==> config.mk <==
export PLATFORM = ihp-sg13g2
export DESIGN_NAME = maze_move_controller
export DESIGN_NICKNAME = d
export VERILOG_FILES = /design/src/rtl/maze_move_controller.sv
export SDC_FILE = /design/constraint.sdc
export NUM_CORES = 1
export LEC_CHECK = 0
export ABC_AREA = 1
export BUFFER_PORTS_ARGS = -buffer_cell sg13g2_buf_2
export CORE_UTILIZATION = 40
export CTS_CLUSTER_DIAMETER = 60
export CTS_CLUSTER_SIZE = 8
export DETAILED_ROUTE_END_ITERATION = 10
export GPL_ROUTABILITY_DRIVEN = 0
export PLACE_DENSITY = 0.69
export REMOVE_ABC_BUFFERS = 1
export SETUP_SLACK_MARGIN = 0.02
export SKIP_LAST_GASP = 1
export SLEW_MARGIN = 20
export SYNTH_ARGS = -nofsm -noshare
export SYNTH_HDL_FRONTEND = slang
export SYNTH_SLANG_ARGS = --single-unit
export TNS_END_PERCENT = 1
==> constraint.sdc <==
create_clock -name i_clock -period 1.85 [get_ports i_clock]
set_input_delay 0.2775 -clock i_clock [delete_from_list [all_inputs] [get_ports i_clock]]
set_output_delay 0.2775 -clock i_clock [all_outputs]
set_load 0.01 [all_outputs]
==> src/rtl/maze_move_controller.sv <==
// Maze move controller: 2-flop key/start sync, IDLE/PLAY/WIN/LOSE FSM, one-cycle move pulse 2 cycles after key edge.
// No backpressure (edges during cooldown are dropped); `MAZE_TIMER_EN adds o_time_left and the LOSE timeout.
module maze_move_controller #(
   parameter int COOLDOWN_CYCLES = 4,
   parameter int CLOCK_FREQ      = 50000000,
   parameter int TIME_LIMIT      = 60
) (
   input  logic        i_clock,
   input  logic        i_reset,
   input  logic        i_start_btn,
   input  logic [3:0]  i_keys,
   input  logic        i_at_end,
   output logic [3:0]  o_player_direction,
   output logic        o_at_start,
   output logic        o_stop_player,
   output logic [15:0] o_move_count,
   output logic [1:0]  o_state_code
`ifdef MAZE_TIMER_EN
   ,
   output logic [7:0]  o_time_left
`endif
);
   localparam int CW = (COOLDOWN_CYCLES < 1) ? 1 : $clog2(COOLDOWN_CYCLES + 1);

   typedef enum logic [1:0] {
      S_IDLE = 2'b00,
      S_PLAY = 2'b01,
      S_WIN  = 2'b10,
      S_LOSE = 2'b11
   } state_t;

   state_t        r_state;
   state_t        w_next;
   logic [3:0]    r_key_s1, r_key_s2, r_key_s3;
   logic          r_start_s1, r_start_s2, r_start_s3;
   logic          r_at_end;
   logic [CW-1:0] r_cooldown;
   logic [3:0]    r_dir;
   logic          r_at_start;
   logic          r_stop;
   logic [15:0]   r_count;
   logic [3:0]    w_key_edge;
   logic          w_start_edge;
   logic          w_one_edge;
   logic          w_issue;
   logic          w_game_start;

   always_ff @(posedge i_clock or posedge i_reset) begin
      if (i_reset) begin
         r_key_s1   <= 4'b0000;
         r_key_s2   <= 4'b0000;
         r_key_s3   <= 4'b0000;
         r_start_s1 <= 1'b0;
         r_start_s2 <= 1'b0;
         r_start_s3 <= 1'b0;
         r_at_end   <= 1'b0;
      end else begin
         r_key_s1   <= i_keys;
         r_key_s2   <= r_key_s1;
         r_key_s3   <= r_key_s2;
         r_start_s1 <= i_start_btn;
         r_start_s2 <= r_start_s1;
         r_start_s3 <= r_start_s2;
         r_at_end   <= i_at_end;
      end
   end

   assign w_key_edge   = r_key_s2 & ~r_key_s3;
   assign w_start_edge = r_start_s2 & ~r_start_s3;
   // Exactly one bit set: non-zero and clearing the lowest set bit leaves nothing.
   assign w_one_edge   = (w_key_edge != 4'b0000) && ((w_key_edge & (w_key_edge - 4'd1)) == 4'b0000);

`ifdef MAZE_TIMER_EN
   localparam int PW = (CLOCK_FREQ < 2) ? 1 : $clog2(CLOCK_FREQ);

   logic [PW-1:0] r_prescale;
   logic [7:0]    r_time_left;
   logic          w_tick;
   logic          w_timeout;

   assign w_tick    = (r_prescale == PW'(CLOCK_FREQ - 1));
   // Timeout fires in the cycle whose tick takes the counter to zero.
   assign w_timeout = (r_time_left == 8'd0) || (w_tick && (r_time_left == 8'd1));

   always_ff @(posedge i_clock or posedge i_reset) begin
      if (i_reset) begin
         r_prescale  <= '0;
         r_time_left <= 8'd0;
      end else if (w_game_start) begin
         r_prescale  <= '0;
         r_time_left <= TIME_LIMIT[7:0];
      end else if (r_state == S_PLAY) begin
         if (w_tick) begin
            r_prescale <= '0;
            if (r_time_left != 8'd0) r_time_left <= r_time_left - 8'd1;
         end else begin
            r_prescale <= r_prescale + PW'(1);
         end
      end
   end

   assign o_time_left = r_time_left;
`else
   logic w_unused_cfg;
   assign w_unused_cfg = ^{CLOCK_FREQ, TIME_LIMIT};
`endif

   always_ff @(posedge i_clock or posedge i_reset) begin
      if (i_reset) r_state <= S_IDLE;
      else         r_state <= w_next;
   end

   always_comb begin
      w_next = r_state;
      case (r_state)
         S_IDLE: if (w_start_edge) w_next = S_PLAY;
         S_PLAY: begin
            if (r_at_end) w_next = S_WIN;
`ifdef MAZE_TIMER_EN
            else if (w_timeout) w_next = S_LOSE;
`endif
         end
         default: if (w_start_edge) w_next = S_IDLE;
      endcase
   end

   assign w_game_start = (r_state == S_IDLE) && (w_next == S_PLAY);
   assign w_issue      = (r_state == S_PLAY) && (w_next == S_PLAY) &&
                         (r_cooldown == '0) && w_one_edge;

   always_ff @(posedge i_clock or posedge i_reset) begin
      if (i_reset) begin
         r_dir      <= 4'b0000;
         r_at_start <= 1'b1;
         r_stop     <= 1'b1;
         r_count    <= 16'd0;
         r_cooldown <= '0;
      end else begin
         r_dir      <= w_issue ? w_key_edge : 4'b0000;
         r_at_start <= (w_next == S_IDLE);
         r_stop     <= (w_next != S_PLAY);
         if (w_issue)                r_cooldown <= CW'(COOLDOWN_CYCLES);
         else if (r_cooldown != '0)  r_cooldown <= r_cooldown - CW'(1);
         if (w_game_start)                        r_count <= 16'd0;
         else if (w_issue && r_count != 16'hFFFF) r_count <= r_count + 16'd1;
      end
   end

   assign o_player_direction = r_dir;
   assign o_at_start         = r_at_start;
   assign o_stop_player      = r_stop;
   assign o_move_count       = r_count;
   assign o_state_code       = r_state;
endmodule

==> qor.yml, run 1 <==
outcome:
  outcome: "finished clean"
synthesis:
  synth_top_cells_by_count: "dfrbpq_1, nand2_1, inv_1, nand3_1, nand4_1"
  synth.area.top_cells: "dfrbpq_1, nand3_1, nand2_1"
  yosysTopAreaCellShare_pct: 62.39
  ys.flop_type: "dfrbpq_1"
  ys_ff_latch: 43
  synth_cell_types: 23
  synth_area_leader_cell: "dfrbpq_1"
  synth.cell_area_um2: 3377
  yosysMostFrequentCell: "dfrbpq_1"
  ys_seq_area_share_pct: 62.39
  avgSynthCellArea_um2: 18.55
  netlist_instances: 182
  yosysWarnings: 1
critical_path:
  cp.arrival_ns: 1.83
  end_kind: "flop"
  cp.required_ns: 1.96
  crit_buf_inv: 11
  cp_max_fo: 3
  cp_common_cell: "buf_1"
  r2r_end: "o_move_count[8]$_DFFE_PP0P_"
  cp-start-kind: "flop"
  critical-path-slowest-cell: "dfrbpq_2"
  cpLargestDelayFamily: "buffers and inverters"
  crit_path_cell_trace: "nand2_2 -> nor3_2 -> nand4_1 -> buf_1 -> buf_1 -> buf_1 -> buf_1 -> buf_1 -> buf_1 -> buf_1 -> buf_1 -> buf_1 -> buf_1 -> buf_1 -> nor2_2 -> xnor2_1 -> nand4_1 -> nand2_1"
  worst_r2r_path_depth: 18
  path_class: "flop to flop"
  max_stage_delay_ns: 0.21
  r2r_start: "o_move_count[0]$_DFFE_PP0P_"
  r2r_slack_ns: 0.13
floorplanning:
  die_w_um: 126.9
  ioPinCount: 32
  row_count: 23
  die_area_um2: 16100
  initial_core_util_pct: 42.59
  coreArea_um2: 7929
  die_h_um: 126.9
  tapcell.inserted: 0
layout:
  area_growth_pct: 18.81
  nets: 261
  post-route-cell-area_um2: 4012
  drive_gt1_share_pct: 19.92
  diodes: 0
route:
  wl_metal3_um: 2359
  drc: 0
  via_per_inst: 5.543
  drtIter0Drc: 81
  vias: 1419
  dr.pass1.iters: 5
  ant_nets: 0
  finalWirelength_um: 5410
  metal2_length_um: 2967
  wire_per_inst_um: 21.13
  metal4_length_um: 83
power_and_ir_drop:
  irDropWorstVdd_v: 0.003997
  p_total_mw: 2.016
  p_per_area_nw_per_um2: 502.5
  p_leak_nw: 261.0
cts:
  cts_tree: "built"
  cts_buffers: 9
  htreeDepth: 3
  clockBufferDepth: 2
  clk_pin_slew_ns: 0.04
  clock_latency_ns: 0.23
  holdBufCountCts: 0
  cts_sinks: 43
  cts-root-buf: "buf_4"
timing:
  final_max_slew_viol_count: 0
  min_period_ns: 1.715
  drv_fanout: 0
  worstMarginPinSlew_ns: 0.2506
  relSlewSlack_pct: 90.01
  finClkSkew_ns: 0.003451
  setup_viol: 0
  hold_viol_final: 0
  min_period_over_period_pct: 92.72
  max_freq_mhz: 583.0
worst_hold_path:
  hold_class: "primary input to flop"
  min-delay-start: "i_start_btn"
  hold_depth: 1
  min_to: "r_start_s1$_DFF_PP0_"
global_route:
  grt_overflow: 0
  track_usage_pct: 4.845
  grt_max_degree: 9
  grt_pass1_wl_um: 8654
  antenna_found_initial: 0
  first_global_vias: 1471
placement:
  io_buffers: 31
  dpl.hpwl_um: 3877
  place_area_um2: 3734
run:
  drv_cap: 0
==> worst max-delay path by stage <==
| stage | depth (start not counted) | endpoint | startpoint | slack, ns |
|---|---|---|---|---|
| after floorplan | 11 | o_move_count[14]$_DFFE_PP0P_ | o_move_count[0]$_DFFE_PP0P_ | -0.1 |
| after global placement | 11 | o_move_count[6]$_DFFE_PP0P_ | o_move_count[0]$_DFFE_PP0P_ | 0.23 |
| after detailed placement | 11 | o_move_count[5]$_DFFE_PP0P_ | o_move_count[0]$_DFFE_PP0P_ | 0.17 |
| after CTS | 11 | o_move_count[5]$_DFFE_PP0P_ | o_move_count[0]$_DFFE_PP0P_ | 0.16 |
| after global routing | 18 | o_move_count[8]$_DFFE_PP0P_ | o_move_count[0]$_DFFE_PP0P_ | -0.01 |
| final | 18 | o_move_count[8]$_DFFE_PP0P_ | o_move_count[0]$_DFFE_PP0P_ | 0.13 |
==> what timing repair did <==
action / in CTS / in global routing
setup buffers: 0 / 15
resized for setup: 0 / 5
endpoints found under the setup margin: 0 / 14
==> placed cells by master (no fill, tap or decap), drive strengths merged <==
cell type,Yosys,layout
nand4,16,16
and2,1,1
dfrbpq,43,43
xor2,5,5
nor2,8,8
a21oi,4,4
inv,23,28
a22oi,2,2
buf,7,76
and3,3,3
nor2b,1,1
nor3,9,9
xnor2,7,7
nand3,23,23
nand2b,2,2
o21ai,2,2
nand2,26,26
==> layout make-up <==
class | instances | area (um2)
flip-flops and latches | 43 | 2114
repair buffers | 67 | 542.5
fillers | 467 | 3917
clock inverters | 5 | 27.22
multi-input cells | 109 | 1072
clock buffers | 9 | 130.6
inverters | 23 | 125.2
==> where the power goes <==
group	switching [mW]	internal [mW]
logic	0.126	0.0881
clock network	0.207	0.187
registers	0.0402	1.37
total	0.373	1.64
==> registers in the layout, summed over array words and instances (netlist names), 2 cells and up <==
register	flops
o_move_count	16
r_key_s3	4
o_state_code	2
r_key_s1	4
r_key_s2	4
o_player_direction	4
r_cooldown	3
==> kinds of logic after synthesis <==
group	Yosys count	share of synthesized area [%]
buffers and inverters	30	5.965
AND/OR/NAND/NOR	89	24.23
AO/OA/AOI/OAI	8	2.255
XOR/XNOR	12	5.159
flip-flops	43	62.39
==> routing by layer <==
| layer | GRT usage [%] | part of all wire (%) |
|---|---|---|
| Metal4 | 0 | 1.5 |
| Metal2 | 12.53 | 55 |
| Metal5 | 0 | 0 |
| Metal3 | 7.451 | 44 |
==> per-stage QoR <==
stage / utilization, % / TNS, ns / hold WS (ns) / worst slack [ns] / cells
global route: 50.60 / -0.01060 / 0.1100 / -0.01060 / 256
detailed placement: 47.09 / 0 / 0.1861 / 0.1719 / 227
CTS: 49.08 / 0 / 0.1272 / 0.1574 / 241
floorplan: - / -0.9295 / 0.1836 / -0.09567 / 175
global placement: 47.09 / 0 / 0.1842 / 0.2285 / 227
finish: 50.60 / 0 / 0.1361 / 0.1346 / 256
(Power assumes the default switching activity.)
==> inputs of run 2 (changes only) <==
- ABC_AREA: 1 -> not set
- PLACE_DENSITY: 0.69 -> 0.7
==> run 2 against run 1 <==
Compared with the run above: register-to-register slack gained 0.24 ns; routed wire length is 12% lower; first-iteration DRC count down 63%; cell count is 19% lower; worst setup slack improved by 0.24 ns; critical path type unchanged.
==> qor.yml, run 2 <==
outcome:
  outcome: "finished clean"
synthesis:
  synth.cell_area_um2: 3222  # -4.6%
  yosysWarnings: 1  # unchanged
  ys.flop_type: "dfrbpq_1"
  synth_cell_types: 27  # +17%
  yosysMostFrequentCell: "dfrbpq_1"
  synth_top_cells_by_count: "dfrbpq_1, nor2_1, o21ai_1"
  netlist_instances: 158  # -13%
  avgSynthCellArea_um2: 20.39  # +9.9%
  yosysTopAreaCellShare_pct: 65.37  # +3.0 points
  ys_seq_area_share_pct: 65.37  # +3.0 points
  ys_ff_latch: 43  # unchanged
  synth_area_leader_cell: "dfrbpq_1"
  synth.area.top_cells: "dfrbpq_1, nor2_1, o21ai_1"
placement:
  pre_cts_slack_ns: 0.3920  # +0.2201 ns
  io_buffers: 31  # unchanged
  dpl.hpwl_um: 3551  # -8.4%
  place_area_um2: 3531  # -5.4%
  dp_cells: 194  # -15%
global_route:
  track_usage_pct: 4.705  # -0.14 points
  first_global_vias: 1313  # -11%
  grt_overflow: 0  # unchanged
  grt_pass1_wl_um: 7862  # -9.2%
  antenna_found_initial: 0  # unchanged
  grt_max_degree: 9  # unchanged
power_and_ir_drop:
  irDropWorstVdd_v: 0.002645  # -34%
  p_per_area_nw_per_um2: 545.4  # +8.5%
  p_leak_nw: 276.3  # +5.9%
timing:
  min_period_over_period_pct: 79.92  # -13 points
  hold_viol_final: 0  # unchanged
  relSlewSlack_pct: 79.19  # -11 points
  worstMarginPinSlew_ns: 0.5217  # +0.2711 ns
  drv_fanout: 0  # unchanged
  tns_ns: 0  # unchanged
  setup_ws_ns: 0.3714  # +0.2368 ns
  finClkSkew_ns: 0.004177  # +0.0007258 ns
  max_freq_mhz: 676.3  # +16%
  final_max_slew_viol_count: 0  # unchanged
  setup_viol: 0  # unchanged
  rsz0062_at_grt: "false"
  min_period_ns: 1.479  # -0.2368 ns
route:
  wire_per_inst_um: 22.85  # +8.1%
  dr.pass1.iters: 4  # -1
  vias: 1258  # -11%
  via_per_inst: 6.048  # +9.1%
  finalWirelength_um: 4753  # -12%
  drc: 0  # unchanged
  drtIter0Drc: 30  # -63%
  ant_nets: 0  # unchanged
layout:
  largest_reg_flops: 16  # unchanged
  final_cells: 208  # -19%
  diodes: 0  # unchanged
  regArea_um2: 2107  # -0.34%
  multi_input_area_um2: 1022  # -4.7%
  layout_commonest_cell: "dfrbpq_1"
  drive_gt1_share_pct: 20.67  # +0.75 points
  post-route-cell-area_um2: 3689  # -8.1%
  nets: 213  # -18%
  final_cell_mix: "dfrbpq_1, buf_2, inv_1, nor2_1, o21ai_1"
  area_growth_pct: 14.47
  layout.filler_cells: 436  # -6.6%
cts:
  clk_pin_slew_ns: 0.04  # about the same
  holdBufCountCts: 0  # unchanged
  htreeDepth: 3  # unchanged
  clockBufferDepth: 2  # unchanged
  postCtsSetupBuffers: 0  # unchanged
  cts_tree: "built"
  cts_sinks: 43  # unchanged
  cts-root-buf: "buf_4"
  cts_buffers: 9  # unchanged
  clock_latency_ns: 0.22  # about the same
  post_cts_resized: 0  # unchanged
floorplanning:
  row_count: 23  # unchanged
  die_w_um: 124.8  # -1.7%
  die_h_um: 124.8  # -1.7%
  initial_core_util_pct: 41.51  # -1.1 points
  coreArea_um2: 7762  # -2.1%
  tapcell.inserted: 0  # unchanged
  ioPinCount: 32  # unchanged
  die_area_um2: 15560  # -3.3%
critical_path:
  critical-path-slowest-cell: "nand4_1"
  crit_path_cell_trace: "nor2b_2 -> nand3_1 -> a221oi_1 -> nand4_1 -> or3_1 -> a21oi_1"
  path_class: "flop to flop"
  cp-start-kind: "flop"
  cp.arrival_ns: 1.58  # -0.25 ns
  max_stage_delay_ns: 0.36  # +0.15 ns
  cp.required_ns: 1.95  # about the same
  cp_max_fo: 7  # +4
  end_kind: "flop"
  r2r_slack_ns: 0.37  # +0.24 ns
run:
  drv_cap: 0  # unchanged
worst_hold_path:
  hold_class: "primary input to flop"
## run 2: cell types whose count changed after synthesis, moves of 4 or more
cell	delta
nor2b_1	+4
or3_1	+5
and4_1	+4
xnor2_1	-6
inv_1	-13
nand4_1	-9
o21ai_1	+9
a221oi_1	+4
nor2_1	+7
nand2b_1	+5
nand2_1	-19
nand3_1	-15
## run 2: kinds of logic after synthesis
group	after synthesis	share of synthesized area [%]
xor gates and xnor gates	5	2.252
AOI/OAI and AO/OA	25	7.994
DFF	43	65.37
and+or+nand+nor	71	21.45
buffers and inverters	14	2.928
## run 2: metrics by stage
step                hold slack [ns]  utilization (%)  total power, mW
floorplan                    0.1836                -            1.553
global placement             0.1837            45.49            1.642
detailed placement           0.1842            45.49            1.645
CTS                          0.1248            47.52            2.031
global route                 0.1085            47.52            2.100
finish                       0.1366            47.52            2.012
## run 2: worst paths after layout
path / startpoint / end / cells past startpoint
max in group asynchronous: i_reset / o_player_direction[3]$_DFF_PP0_ / 4
min in group asynchronous: i_reset / o_move_count[8]$_DFFE_PP0P_ / 2
worst max-delay path: o_state_code[0]$_DFF_PP0_ / o_move_count[13]$_DFFE_PP0P_ / 6
worst min register to register: r_key_s1[1]$_DFF_PP0_ / r_key_s2[1]$_DFF_PP0_ / 0
worst max register to register: o_state_code[0]$_DFF_PP0_ / o_move_count[13]$_DFFE_PP0P_ / 6
worst min-delay path: i_at_end / r_at_end$_DFF_PP0_ / 1
## run 2: critical path, delay by kind of cell, from the launching register on
kind               cells  cell delay (ns)
and+or+nand+nor        4             0.89
DFF                    1             0.21
AOI/OAI and AO/OA      2             0.26
## run 2: layer usage
metal	up-vias	part of all wire [%]	routed length (um)	GRT usage (%)
Metal5	-	0	0	0
Metal4	0	1.3	62	0
Metal3	10	44	2113	7.450
Metal2	565	54	2577	11.93
Metal1	683	-	-	-
## run 2: cell type report
| class | instances | share of cell area (%) |
|---|---|---|
| sequential | 43 | 57.11 |
| clock buffer | 9 | 3.542 |
| timing repair buffer | 40 | 9.444 |
| multi-input combinational | 101 | 27.69 |
| clock inverter | 5 | 0.7378 |
| inverter | 10 | 1.476 |
## run 2: where the power goes
group          internal (mW)  switching (mW)  total [mW]
sequential              1.37          0.0480        1.42
clock                  0.187           0.195       0.382
combinational         0.0991           0.114       0.213
total                   1.65           0.357        2.01
==> inputs of run 3 (changes only) <==
- clock period: 1.85 -> 1.5 ns (I/O delays scaled with it)
==> run 3 against run 2 <==
Compared with the run above: hold slack got worse by 0.051 ns; register-to-register slack got worse by 0.23 ns; cell count increased by 3.4%; routed wire length increased by 5.1%; core utilization increased by 0.65 points; sequential share of layout area decreased by 0.78 points; clock skew increased by 0.0011 ns; global-route usage increased by 0.16 points; clock-buffer cell count unchanged; flip-flop and latch count unchanged.
==> qor.yml, run 3 (synthesis gave the netlist of run 2 again) <==
layout:
  post-route-cell-area_um2: 3739  # +1.4%
  area_growth_pct: 16.05
  regArea_um2: 2107  # unchanged
  drive_gt1_share_pct: 20.00  # -0.67 points
  largest_reg_flops: 16  # unchanged
  layout.filler_cells: 455  # +4.4%
  multi_input_area_um2: 1022  # unchanged
  final_cells: 215  # +3.4%
  diodes: 0  # unchanged
  nets: 220  # +3.3%
  final_cell_mix: "dfrbpq_1, buf_2, inv_1, buf_1, nor2_1"
  layout_commonest_cell: "dfrbpq_1"
cts:
  cts_sinks: 43  # unchanged
  cts_tree: "built"
  clockBufferDepth: 2  # unchanged
  cts_buffers: 9  # unchanged
  holdBufCountCts: 0  # unchanged
  cts-root-buf: "buf_4"
  clock_latency_ns: 0.23  # about the same
  post_cts_resized: 0  # unchanged
  clk_pin_slew_ns: 0.04  # about the same
  htreeDepth: 3  # unchanged
worst_hold_path:
  hold_class: "primary input to flop"
critical_path:
  path_class: "flop to flop"
  r2r_slack_ns: 0.14  # -0.23 ns
  r2r_end: "o_move_count[12]$_DFFE_PP0P_"
  cp-endpoint: "o_move_count[12]$_DFFE_PP0P_"
  cp-start-kind: "flop"
  end_kind: "flop"
  worst_r2r_path_depth: 7  # +1
  crit_start: "o_move_count[2]$_DFFE_PP0P_"
  cp.required_ns: 1.60  # -0.35 ns
  cp.arrival_ns: 1.46  # -0.12 ns
  r2r_start: "o_move_count[2]$_DFFE_PP0P_"
  cp_max_fo: 7  # unchanged
route:
  ant_nets: 0  # unchanged
  via_per_inst: 5.907  # -2.3%
  vias: 1270  # +0.95%
  drtIter0Drc: 48  # +60%
  drc: 0  # unchanged
  dr.pass1.iters: 4  # unchanged
  finalWirelength_um: 4996  # +5.1%
  wire_per_inst_um: 23.24  # +1.7%
global_route:
  grt_pass1_wl_um: 8337  # +6.0%
  grt_max_degree: 9  # unchanged
  grt_overflow: 0  # unchanged
  antenna_found_initial: 0  # unchanged
  first_global_vias: 1367  # +4.1%
  track_usage_pct: 4.870  # +0.16 points
timing:
  hold_viol_final: 0  # unchanged
  min_period_over_period_pct: 90.65  # +11 points
  final_max_slew_viol_count: 0  # unchanged
  finClkSkew_ns: 0.005229  # +0.001052 ns
  setup_viol: 0  # unchanged
  relSlewSlack_pct: 87.36  # +8.2 points
  drv_fanout: 0  # unchanged
  min_period_ns: 1.360  # -0.1188 ns
  rsz0062_at_grt: "true"
  worstMarginPinSlew_ns: 0.3168  # -0.2049 ns
  tns_ns: 0  # unchanged
  max_freq_mhz: 735.4  # +8.7%
floorplanning:
  row_count: 23  # unchanged
  coreArea_um2: 7762  # unchanged
  die_h_um: 124.8  # unchanged
  ioPinCount: 32  # unchanged
  tapcell.inserted: 0  # unchanged
  die_w_um: 124.8  # unchanged
  die_area_um2: 15560  # unchanged
  initial_core_util_pct: 41.51  # unchanged
power_and_ir_drop:
  p_per_area_nw_per_um2: 668.3  # +23%
  swShare_pct: 18.01  # +0.25 points
  p_sw_mw: 0.4502  # +26%
  seq_power_share_pct: 69.9  # -0.5 points
  clkPwrFrac_pct: 19.0  # about the same
  p_comb_share_pct: 11.0  # +0.4 points
  irDropWorstVdd_v: 0.003612  # +37%
  p_int_mw: 2.049  # +24%
  p_leak_nw: 267.5  # -3.2%
run:
  drv_cap: 0  # unchanged
placement:
  place_area_um2: 3567  # +1.0%
  dpl.hpwl_um: 3710  # +4.5%
  io_buffers: 31  # unchanged
  dp_cells: 199  # +2.6%
outcome:
  outcome: "finished clean"
## run 3: cell types whose count changed in the layout (fill, tap and decap cells not counted), sizes merged
cell / previous run / this run
buf: 49 / 56
## run 3: how the worst min path moves through the flow
stage                                     start               endpoint  slack (ns)  cells past startpoint
after floorplan           r_key_s1[0]$_DFF_PP0_  r_key_s2[0]$_DFF_PP0_        0.18                      0
after global placement    r_key_s1[2]$_DFF_PP0_  r_key_s2[2]$_DFF_PP0_        0.18                      0
after detailed placement  r_key_s1[2]$_DFF_PP0_  r_key_s2[2]$_DFF_PP0_        0.18                      0
after CTS                             i_keys[2]  r_key_s1[2]$_DFF_PP0_        0.08                      1
after global routing                  i_keys[2]  r_key_s1[2]$_DFF_PP0_        0.05                      1
final                                  i_at_end     r_at_end$_DFF_PP0_        0.09                      1
## run 3: critical path, stage by stage, from the launching register on
cell      delay, ns
dfrbpq_1       0.23
and4_1         0.24
nand4_1        0.18
nor3_1         0.13
nand3_1        0.11
buf_1          0.15
or3_1          0.15
a21oi_1        0.06
## run 3: through the flow
| step | util [%] | hold WS [ns] | total power [mW] | setup WS, ns |
|---|---|---|---|---|
| after floorplan | - | 0.1836 | 1.915 | 0.2164 |
| after global placement | 45.96 | 0.1842 | 2.029 | 0.1693 |
| after detailed placement | 45.96 | 0.1842 | 2.037 | 0.1549 |
| after CTS | 47.99 | 0.07580 | 2.515 | 0.1322 |
| after global routing | 48.18 | 0.05489 | 2.608 | 0.009329 |
| final | 48.18 | 0.08527 | 2.499 | 0.1402 |
## run 3: area by class of cell
cell class	count	area share, %
clock buffer	9	3.493
clock inverter	5	0.7278
inverter	10	1.456
multi-input combinational	101	27.32
sequential	43	56.33
timing repair buffer	47	10.67
## run 3: timing repair
item	4_1_cts	5_1_grt
setup buffers	0	2
hold endpoints to repair	0	0
setup endpoints to repair	0	4
## run 3: power by group through the flow
stage | combinational [mW] | sequential [mW] | clock [mW]
global placement | 0.269 | 1.76 | 0
floorplan | 0.150 | 1.76 | 0
CTS | 0.272 | 1.75 | 0.496
global route | 0.309 | 1.76 | 0.540
finish | 0.276 | 1.75 | 0.476
detailed placement | 0.271 | 1.77 | 0
## run 3: layer usage
| metal | routed length (um) | up-vias | global-route usage, % |
|---|---|---|---|
| Metal3 | 2110 | 22 | 7.153 |
| Metal4 | 136 | 0 | 0 |
| Metal1 | - | 701 | - |
| Metal2 | 2749 | 547 | 13.10 |
| Metal5 | 0 | - | 0 |
